$ cat src/rtl/gpu_net_tx_arbiter_pkg.sv
// Shared flit layout and output-register state encoding for the network TX arbiter.
// Latency: none (declarations only).
// Backpressure: n/a.
package gpu_net_tx_arbiter_pkg;

    localparam int FLIT_W    = 16;
    localparam int DEST_MSB  = 15;
    localparam int DEST_LSB  = 10;
    localparam int PAYLOAD_W = 10;

    typedef enum logic {
        EMPTY = 1'b0,
        FULL  = 1'b1
    } state_t;

endpackage

$ cat src/rtl/gpu_net_tx_arbiter_rr_core.sv
// Combinational round-robin pick: search starts one past last_grant, first valid wins.
// Latency: 0 cycles (pure combinational).
// Backpressure: none; the caller gates the one-hot result with its own accept condition.
module rr_arbiter_core #(
    parameter int NREQ  = 4,
    parameter int IDX_W = $clog2(NREQ)
) (
    input  logic [NREQ-1:0]  req_valid,
    input  logic [IDX_W-1:0] last_grant,
    output logic [NREQ-1:0]  win_oh,
    output logic [IDX_W-1:0] win_idx,
    output logic             win_vld
);

    logic [IDX_W-1:0] cand;

    always_comb begin
        win_oh  = '0;
        win_idx = '0;
        win_vld = 1'b0;
        cand    = '0;
        for (int k = 1; k <= NREQ; k++) begin
            cand = IDX_W'((int'(last_grant) + k) % NREQ);
            if (!win_vld && req_valid[cand]) begin
                win_vld       = 1'b1;
                win_idx       = cand;
                win_oh[cand]  = 1'b1;
            end
        end
    end

endmodule

$ cat src/rtl/gpu_net_tx_arbiter.sv
// Round-robin merge of NREQ flit sources onto one network port; self-addressed flits are discarded (optional stats: GPU_NET_ARB_STATS_EN).
// Latency: accepted flit is presented on net_data_out one cycle after acceptance.
// Backpressure: single output register; accepts when empty or while the held flit leaves (no bubble).
module gpu_net_tx_arbiter #(
    parameter int NREQ   = 4,
    parameter int GPU_ID = 8,
    parameter int FLIT_W = 16
) (
    input  logic                     ACLK,
    input  logic                     ARESETn,
    input  logic [NREQ*FLIT_W-1:0]   req_data,
    input  logic [NREQ-1:0]          req_valid,
    output logic [NREQ-1:0]          req_ready,
    output logic [FLIT_W-1:0]        net_data_out,
    output logic                     net_valid_out,
    input  logic                     net_ready_in,
    output logic [$clog2(NREQ)-1:0]  grant_idx,
    output logic                     drop_pulse
`ifdef GPU_NET_ARB_STATS_EN
    ,
    output logic [NREQ*16-1:0]       grant_cnt
`endif
);

    import gpu_net_tx_arbiter_pkg::*;

    localparam int IDX_W  = $clog2(NREQ);
    localparam int DEST_W = DEST_MSB - DEST_LSB + 1;
    localparam logic [DEST_W-1:0] SELF_DEST = DEST_W'(GPU_ID);

    state_t             state;
    logic [IDX_W-1:0]   last_grant;
    logic [NREQ-1:0]    win_oh;
    logic [IDX_W-1:0]   win_idx;
    logic               win_vld;
    logic [FLIT_W-1:0]  win_dat;
    logic               accept_ok;
    logic               accept;
    logic               is_drop;
    logic               xfer;

    rr_arbiter_core #(.NREQ(NREQ), .IDX_W(IDX_W)) u_rr (
        .req_valid  (req_valid),
        .last_grant (last_grant),
        .win_oh     (win_oh),
        .win_idx    (win_idx),
        .win_vld    (win_vld)
    );

    // Reset gates acceptance so no requester sees a handshake while the block is held in reset.
    assign xfer      = net_valid_out && net_ready_in;
    assign accept_ok = ARESETn && ((state == EMPTY) || net_ready_in);
    assign req_ready = accept_ok ? win_oh : '0;
    assign accept    = accept_ok && win_vld;
    assign win_dat   = req_data[win_idx*FLIT_W +: FLIT_W];
    assign is_drop   = (win_dat[DEST_MSB:DEST_LSB] == SELF_DEST);

    always_ff @(posedge ACLK or negedge ARESETn) begin
        if (!ARESETn) begin
            state         <= EMPTY;
            net_valid_out <= 1'b0;
            net_data_out  <= '0;
            grant_idx     <= '0;
            drop_pulse    <= 1'b0;
            last_grant    <= IDX_W'(NREQ - 1);
        end else begin
            drop_pulse <= accept && is_drop;
            if (accept) begin
                last_grant <= win_idx;
            end
            // A dropped flit never occupies the output register, so it cannot cause FULL.
            if (accept && !is_drop) begin
                state         <= FULL;
                net_valid_out <= 1'b1;
                net_data_out  <= win_dat;
                grant_idx     <= win_idx;
            end else if (xfer) begin
                state         <= EMPTY;
                net_valid_out <= 1'b0;
            end
        end
    end

`ifdef GPU_NET_ARB_STATS_EN
    for (genvar i = 0; i < NREQ; i++) begin : g_cnt
        logic [15:0] cnt;
        always_ff @(posedge ACLK or negedge ARESETn) begin
            if (!ARESETn) begin
                cnt <= '0;
            end else if (req_ready[i] && req_valid[i] && (cnt != 16'hFFFF)) begin
                cnt <= cnt + 16'd1;
            end
        end
        assign grant_cnt[i*16 +: 16] = cnt;
    end
`endif

endmodule

$ cat config.mk
export PLATFORM = ihp-sg13g2
export DESIGN_NAME = gpu_net_tx_arbiter
export DESIGN_NICKNAME = d
export VERILOG_FILES = /design/src/rtl/gpu_net_tx_arbiter_pkg.sv /design/src/rtl/gpu_net_tx_arbiter_rr_core.sv /design/src/rtl/gpu_net_tx_arbiter.sv
export SDC_FILE = /design/constraint.sdc
export NUM_CORES = 1
export LEC_CHECK = 0
export ABC_CLOCK_PERIOD_IN_PS = 2320
export BUFFER_PORTS_ARGS = -buffer_cell sg13g2_buf_2
export CORE_UTILIZATION = 46
export CTS_CLUSTER_SIZE = 6
export DETAILED_ROUTE_END_ITERATION = 8
export PLACE_DENSITY = 0.81
export SLEW_MARGIN = 25
export SYNTH_ARGS = -nofsm -noshare
export SYNTH_HDL_FRONTEND = slang
export SYNTH_SLANG_ARGS = --single-unit
$ cat constraint.sdc
create_clock -name ACLK -period 2.32 [get_ports ACLK]
set_input_delay 0.464 -clock ACLK [delete_from_list [all_inputs] [get_ports ACLK]]
set_output_delay 0.464 -clock ACLK [all_outputs]
set_load 0.1 [all_outputs]
==> out/qor.csv, run 1 <==
stage,metric,value,unit
layout,area grow syn2layout,33.9,%
layout,# diodes,0,
place,Post-DP HPWL,5810,um
detailed_routing,via count,1322,
detailed_routing,total detailed-routing wirelength,6710,um
power,maximum vdd drop,6.09,mV
floorplan,DIE AREA,12500,um2
critical_path,highest-delay cell along the critical path,buf_1,
critical_path,crit path max fanout,8,
detailed_routing,DR WL Metal3,2730,um
timing,Setup TNS,0,ns
synth,"Avg Cell Area, Syn",21.1,um2
timing,slew margin rel.,0.866,
synth,post-synth cell types,25,
critical_path,Setup CP Type,input pin to register,
detailed_routing,Final ANT Viol Nets,0,
grt,grt ovf,0,
detailed_routing,WL Metal2,3860,um
clocking,CTS Hold Buffers Added,0,
timing,Slew Limit Fails,0,
critical_path,crit path launch type,input pin,
power,Pleak,0.143,uW
critical_path,Critical Path Max Stage Delay,0.22,ns
floorplan,initial core utilization,0.492,
place,Inst Count DP,230,
layout,post-route cell area,3610,um2
hold_path,HP Class,register to register,
floorplan,Core Rows,19,
clocking,Post-CTS Resized,0,
critical_path,Worst Setup End Kind,register,
grt,first-pass GRT wire length,9990,um
timing,clock period minus final worst setup slack,1.92,ns
job,number of max-cap violations,0,
critical_path,crit path DAT,1.99,ns
timing,period utilization,0.828,
timing,RSZ-0062 raised after global routing,no,
layout,final layout net count,308,
critical_path,worst path required time,2.39,ns
clocking,CTS tree,done,
clocking,root buffer cell,buf_4,
floorplan,Die X,112,um
synth,post-synthesis sequential area ratio,0.399,
floorplan,Tapcells,0,
grt,largest net degree at the start of global routing,9,
power,Tot Pwr,1910,uW
critical_path,Buf/Inv on CP,4,
grt,vias in the first global route,1478,
timing,Final setup viols,0,
detailed_routing,DR DRC count,0,
synth,yosys warns,1,
synth,Synth Cell Area,2700,um2
floorplan,Die H,112,um
floorplan,I/O Pins,95,
critical_path,CP cell instances,buf_2 > buf_1 > nand2_1 > a221oi_1 > buf_1 > mux4_1 > nor4_2 > a21oi_2 > buf_2 > mux2_1,
critical_path,"delay-heaviest family, CP",buffers and inverters,
grt,initial antenna violation count,0,
clocking,Worst-path clk slew,0.04,ns
synth,Mapped Cells,128,
detailed_routing,drt wl/cell,28.3,um
outcome,status,"finished, final reports clean",
clocking,H-Tree Depth,2,
detailed_routing,Detail Route Metal4 WL,125,um
clocking,Clock Tree Buf Depth,2,
clocking,CTS Sinks,22,
clocking,cts bufs inserted,5,
timing,number of max-fanout violations in the final report,0,
grt,gr usage total,0.0726,
place,"Cell Area, Placed",3530,um2
timing,Fin Clk Skew,0.00440,ns
synth,synthesized net count,199,
layout,utilization after layout,0.659,
clocking,# Post-CTS Setup Buffers,0,
synth,Yosys reg bits,22,
clocking,Clock Latency Late Sink,0.19,ns
layout,Layout Cells excl Fill,237,
power,pwr/cell area,529,nW/um2
place,Port-buffer cells,94,
detailed_routing,Pre-antenna DRT Iters,4,
timing,fmax,520,MHz
layout,share of layout cells above drive strength 1,0.439,
timing,final hold violation count,0,
floorplan,core area,5480,um2
detailed_routing,First DRT Iteration DRCs,54,
timing,Slew @ Worst Pin,0.336,ns
detailed_routing,drt via density,5.58,
place,routability cong.,0.599,
where the power goes:
| part | switching [uW] | internal, uW |
|---|---|---|
| Combinational | 662 | 341 |
| Sequential | 53.3 | 693 |
| Clock | 79.5 | 81.9 |
| Total | 795 | 1120 |
cells in the final DEF (no fill, tap or decap):
cell type   n
o21ai_1    13
mux4_1     17
a221oi_1    1
nor2_1      7
nor4_2      1
inv_1      14
nor2b_1     3
a21oi_1     6
buf_2      97
mux2_1     14
and2_1      1
buf_1      14
nand2b_1    2
dfrbpq_1   22
a22oi_1     1
or2_1       1
buf_4       5
nor3_1      1
a21o_1      2
nand3_1     1
and3_1      3
a21oi_2     1
nand2_1    10
cell usage after synthesis:
| master | number | area [um2] |
|---|---|---|
| a221oi_1 | 1 | 14.5 |
| nand3_1 | 1 | 9.07 |
| nor3_1 | 1 | 9.07 |
| dfrbpq_1 | 22 | 1080 |
| a21oi_1 | 6 | 54.4 |
| mux2_1 | 14 | 254 |
| buf_16 | 1 | 45.4 |
| inv_1 | 12 | 65.3 |
| nor2b_1 | 3 | 27.2 |
| nor4_2 | 1 | 21.8 |
| a22oi_1 | 1 | 10.8 |
| nand2b_1 | 2 | 18.1 |
| buf_1 | 1 | 7.26 |
| o21ai_1 | 13 | 118 |
| buf_4 | 1 | 14.5 |
| and2_1 | 1 | 9.07 |
| nand2_1 | 10 | 72.6 |
| nor2_1 | 7 | 50.8 |
| and3_1 | 3 | 38.1 |
| a21oi_2 | 1 | 14.5 |
| mux4_1 | 17 | 648 |
| or2_1 | 1 | 9.07 |
| buf_8 | 2 | 47.2 |
| a21o_1 | 2 | 25.4 |
| buf_2 | 4 | 36.3 |
cell families after synthesis:
group	synth area share
multiplexers	0.334
buffers and inverters	0.0800
AND/OR/NAND/NOR	0.0982
flip-flops	0.399
AO/OA/AOI/OAI	0.0881
flip-flops by register name (all words and copies together), names as in the netlist:
register and flops:
drop_pulse 1, grant_idx 2, last_grant 2, state 1, net_data_out 16
worst reg2reg max path, stage by stage, from the launching register on:
cell      delay, ns
dfrbpq_1       0.24
buf_1          0.15
nor2_1         0.07
a21o_1         0.11
a221oi_1       0.15
buf_1          0.22
mux4_1         0.20
nor4_2         0.19
a21oi_2        0.14
buf_2          0.17
mux2_1         0.16
metrics by stage:
step	hold slack (ns)	worst slack [ns]
finish	0.304	0.398
global route	0.330	0.255
CTS	0.309	0.405
detailed placement	0.294	0.216
global placement	0.290	0.288
floorplan	0.359	0.274
final timing paths:
check                                          endpoint                    startpoint  cells past startpoint  slack, ns
max                         net_data_out[3]$_DFFE_PN0P_                  req_valid[3]                     10       0.40
min                        net_data_out[10]$_DFFE_PN0P_  net_data_out[10]$_DFFE_PN0P_                      2       0.30
max reg2reg                 net_data_out[3]$_DFFE_PN0P_     last_grant[0]$_DFFE_PN1P_                     10       0.40
min reg2reg                net_data_out[10]$_DFFE_PN0P_  net_data_out[10]$_DFFE_PN0P_                      2       0.30
max in group asynchronous   net_data_out[4]$_DFFE_PN0P_                       ARESETn                      3       1.29
min in group asynchronous   net_data_out[1]$_DFFE_PN0P_                       ARESETn                      1       0.51
area by class of cell:
class	count	area, um2
clock buffer	5	72.6
timing repair buffer	111	982
sequential	22	1080
clock inverter	2	10.9
multi-input combinational	85	1400
fill	276	1870
inverter	12	65.3
layer usage:
metal	vias up	global-route usage	part of all wire
Metal1	718	-	-
Metal4	0	0.00116	0.019
Metal5	-	0	0
Metal2	574	0.186	0.57
Metal3	30	0.112	0.41
Note: power is estimated with default switching activity, not from simulation.
==> run 2, diff against run 1 <==
--- a/config.mk
+++ b/config.mk
@@ -5,12 +5,13 @@
 export SDC_FILE = /design/constraint.sdc
 export NUM_CORES = 1
 export LEC_CHECK = 0
-export ABC_CLOCK_PERIOD_IN_PS = 2320
+export ABC_AREA = 1
+export ABC_CLOCK_PERIOD_IN_PS = 1830
 export BUFFER_PORTS_ARGS = -buffer_cell sg13g2_buf_2
-export CORE_UTILIZATION = 46
+export CORE_UTILIZATION = 50
 export CTS_CLUSTER_SIZE = 6
 export DETAILED_ROUTE_END_ITERATION = 8
-export PLACE_DENSITY = 0.81
+export PLACE_DENSITY = 0.83
 export SLEW_MARGIN = 25
 export SYNTH_ARGS = -nofsm -noshare
 export SYNTH_HDL_FRONTEND = slang
==> constraint.sdc (replaced) <==
create_clock -name ACLK -period 1.83 [get_ports ACLK]
set_input_delay 0.366 -clock ACLK [delete_from_list [all_inputs] [get_ports ACLK]]
set_output_delay 0.366 -clock ACLK [all_outputs]
set_load 0.1 [all_outputs]
==> run 2 against run 1 <==
- the run now ends with negative setup slack unresolved
- die area rose by 9.5%
- final area rose by 43%
- first-iteration DRC count rose to 2.7 times the previous value
- flip-flop and latch count did not move
- critical endpoint is now req_ready[1]
- largest cell class unchanged
- synthesized area rose by 24%
- final cell count rose by 88%
- clock skew barely moved
- critical path depth rose by 1
- worst setup slack got worse by 0.52 ns
==> out/qor.csv, run 2 <==
stage,metric,value,unit,change
outcome,status,"finished, violations left",,
outcome,failing checks,negative setup slack,,
critical_path,crit path DAT,1.58,ns,-0.41 ns
synth,yosys warns,1,,unchanged
synth,Synth Flop Type,dfrbpq_1,,
floorplan,Die X,117,um,+4.6%
critical_path,worst path required time,1.46,ns,-0.93 ns
timing,period utilization,1.07,,
critical_path,worst r2r dst,grant_idx[1]$_DFFE_PN0P_,,
clocking,Worst-path clk slew,0.04,ns,about the same
critical_path,Critical Path Max Stage Delay,0.23,ns,about the same
floorplan,Tapcells,0,,unchanged
layout,final layout net count,516,,+68%
grt,first-pass GRT wire length,14600,um,+47%
layout,max reg flops,16,,unchanged
synth,Yosys reg bits,22,,unchanged
synth,post-synthesis sequential area ratio,0.323,,-0.0770
synth,Synth Cell Area,3340,um2,+24%
layout,area grow syn2layout,54.3,%,
timing,Slew @ Worst Pin,0.338,ns,+0.00260 ns
detailed_routing,total detailed-routing wirelength,9930,um,+48%
critical_path,RR Startpoint,last_grant[0]$_DFFE_PN1P_,,
timing,number of max-fanout violations in the final report,0,,unchanged
clocking,CTS Hold Buffers Added,0,,unchanged
timing,RSZ-0062 raised after global routing,yes,,
floorplan,core area,6440,um2,+17%
synth,Mapped Cells,275,,+110%
grt,initial antenna violation count,0,,unchanged
timing,slew margin rel.,0.865,,-0.00103
place,Inst Count DP,423,,+84%
clocking,CTS tree,done,,
detailed_routing,DR WL Metal3,3720,um,+36%
clocking,H-Tree Depth,2,,unchanged
synth,post-synth cell types,24,,-4.0%
clocking,cts bufs inserted,5,,unchanged
floorplan,Die H,117,um,+4.6%
timing,Final setup viols,24,,+24
timing,clock period minus final worst setup slack,1.95,ns,
detailed_routing,Final ANT Viol Nets,0,,unchanged
detailed_routing,WL Metal2,5820,um,+51%
synth,Post-synth top cells,"nand2_1 (72), nand3_1 (34), a21oi_1 (27)",,
critical_path,r2r setup slk,-0.07,ns,-0.47 ns
layout,# diodes,0,,unchanged
layout,footprint of the multi-input gates,2100,um2,+50%
place,Port-buffer cells,94,,unchanged
grt,largest net degree at the start of global routing,9,,unchanged
floorplan,Core Rows,21,,+2
layout,share of layout cells above drive strength 1,0.438,,-0.000616
hold_path,HP Class,register to register,,
clocking,root buffer cell,buf_4,,
timing,fin worst setup slack,-0.120,ns,-0.518 ns
place,Post-DP HPWL,7610,um,+31%
synth,Synth area leader,dfrbpq_1,,
clocking,Clock Latency Late Sink,0.19,ns,about the same
detailed_routing,Pre-antenna DRT Iters,5,,+1
layout,Fillers,287,,+4.0%
synth,Synth area leaders,"dfrbpq_1 (32%), nand2_1 (16%), nand3_1 (9.2%), nand2_2 (8.5%), a21oi_1 (7.3%)",,
critical_path,highest-delay cell along the critical path,dfrbpq_2,,
layout,utilization after layout,0.801,,+0.142
grt,vias in the first global route,2346,,+59%
floorplan,DIE AREA,13600,um2,+9.5%
layout,Regs by FF count,"net_data_out (16), grant_idx (2), last_grant (2)",,
clocking,Clock Tree Buf Depth,2,,unchanged
hold_path,Min-Delay Startpoint,net_data_out[6]$_DFFE_PN0P_,,
grt,gr usage total,0.0939,,+0.0213
synth,Yosys top cell area share,0.323,,-0.0770
layout,Layout Cells excl Fill,445,,+88%
hold_path,Worst Hold End,net_data_out[6]$_DFFE_PN0P_,,
layout,"commonest non-fill, non-tap cell in the layout",buf_2,,
detailed_routing,via count,2396,,+81%
place,routability cong.,0.550,,-8.1%
grt,grt ovf,0,,unchanged
critical_path,cell count of the worst reg-to-reg path,19,,+9
synth,most common cell in the netlist,nand2_1,,
timing,fmax,513,MHz,
detailed_routing,drt wl/cell,22.3,um,-21%
detailed_routing,Detail Route Metal4 WL,395,um,+220%
critical_path,Worst Setup End Kind,primary output,,
job,number of max-cap violations,0,,unchanged
layout,Largest Register,net_data_out,,
timing,final hold slack,0.289,ns,-0.0157 ns
hold_path,Hold Crit Depth,2,,unchanged
critical_path,Setup CP Type,register to primary output,,
critical_path,CP cell instances,buf_2 > xor2_1 > nand2_1 > nand2_2 > buf_1 > buf_1 > o21ai_1 > o21ai_1 > a221oi_1 > buf_2 > buf_16,,
detailed_routing,First DRT Iteration DRCs,145,,+170%
detailed_routing,DR DRC count,0,,unchanged
floorplan,I/O Pins,95,,unchanged
layout,Reg area,1080,um2,+0.17%
floorplan,initial core utilization,0.519,,+0.0268
synth,"Avg Cell Area, Syn",12.2,um2,-42%
timing,Slew Limit Fails,0,,unchanged
clocking,CTS Sinks,22,,unchanged
critical_path,crit path launch type,register,,
timing,Fin Clk Skew,0.00393,ns,-0.000468 ns
detailed_routing,drt via density,5.38,,-3.5%
timing,final hold violation count,0,,unchanged
synth,synthesized net count,346,,+74%
layout,most frequent cells in the layout,"buf_2 (102), buf_1 (63), nand2_2 (51)",,
critical_path,crit path max fanout,7,,-1
## run 2: changes by cell type after synthesis, sizes merged, moves of 7 or more
cell	change
a22oi	+9
nand2	+88
mux4	-17
o21ai	-8
a21oi	+20
nand3	+33
nor2	+12
buf	+7
nand2b	+12
mux2	-14
## run 2: critical path: cells and delay by family (launching register included)
kind | cells | cell delay [ns]
compound gates | 3 | 0.40
simple gates | 2 | 0.16
xor+xnor | 1 | 0.12
buf+inv | 5 | 0.48
flops | 1 | 0.23
## run 2: per-stage QoR
stage | TNS [ns] | setup WS [ns] | cell area, um2
after floorplan | -0.735 | -0.372 | 3360
after global placement | -0.864 | -0.0530 | 4760
after detailed placement | -2.24 | -0.136 | 4760
after CTS | -0.0707 | -0.0355 | 5000
after global routing | -5.59 | -0.268 | 5160
final | -1.47 | -0.120 | 5160
## run 2: worst max-delay path by stage
stage / from / endpoint / slack [ns] / depth (start not counted)
3_3_place_gp: req_valid[3] / net_data_out[8]$_DFFE_PN0P_ / -0.05 / 17
5_1_grt: last_grant[0]$_DFFE_PN1P_ / grant_idx[1]$_DFFE_PN0P_ / -0.27 / 20
4_1_cts: last_grant[0]$_DFFE_PN1P_ / req_ready[3] / -0.04 / 12
6_report: last_grant[0]$_DFFE_PN1P_ / req_ready[1] / -0.12 / 11
3_5_place_dp: req_valid[3] / net_data_out[14]$_DFFE_PN0P_ / -0.14 / 19
2_1_floorplan: req_valid[1] / req_ready[1] / -0.37 / 9
## run 2: layout make-up
type                            count  share of cell area
Clock buffer                        5              0.0141
Clock inverter                      2             0.00211
Inverter                           16              0.0200
Multi-Input combinational cell    221               0.407
Sequential cell                    22               0.209
Timing Repair Buffer              179               0.347
## run 2: cell families after synthesis
| family | count (synthesis) | synth area share |
|---|---|---|
| AO/OA/AOI/OAI | 44 | 0.128 |
| XOR/XNOR | 2 | 0.00869 |
| buffers and inverters | 32 | 0.0923 |
| flip-flops | 22 | 0.323 |
| AND/OR/NAND/NOR | 175 | 0.448 |
## run 2: timing repair
item	in CTS	in global routing
setup buffers	13	3
setup endpoints to repair	24	24
resized for setup	13	35
pin swaps	7	19
## run 2: routing by layer
metal	share of wire	GRT usage
Metal5	0	0
Metal3	0.37	0.128
Metal4	0.040	0
Metal2	0.59	0.266
Power of run 2 is left out: the tool's default activity adds up to more than one toggle a clock period on the data nets, which glitch-free logic cannot reach.
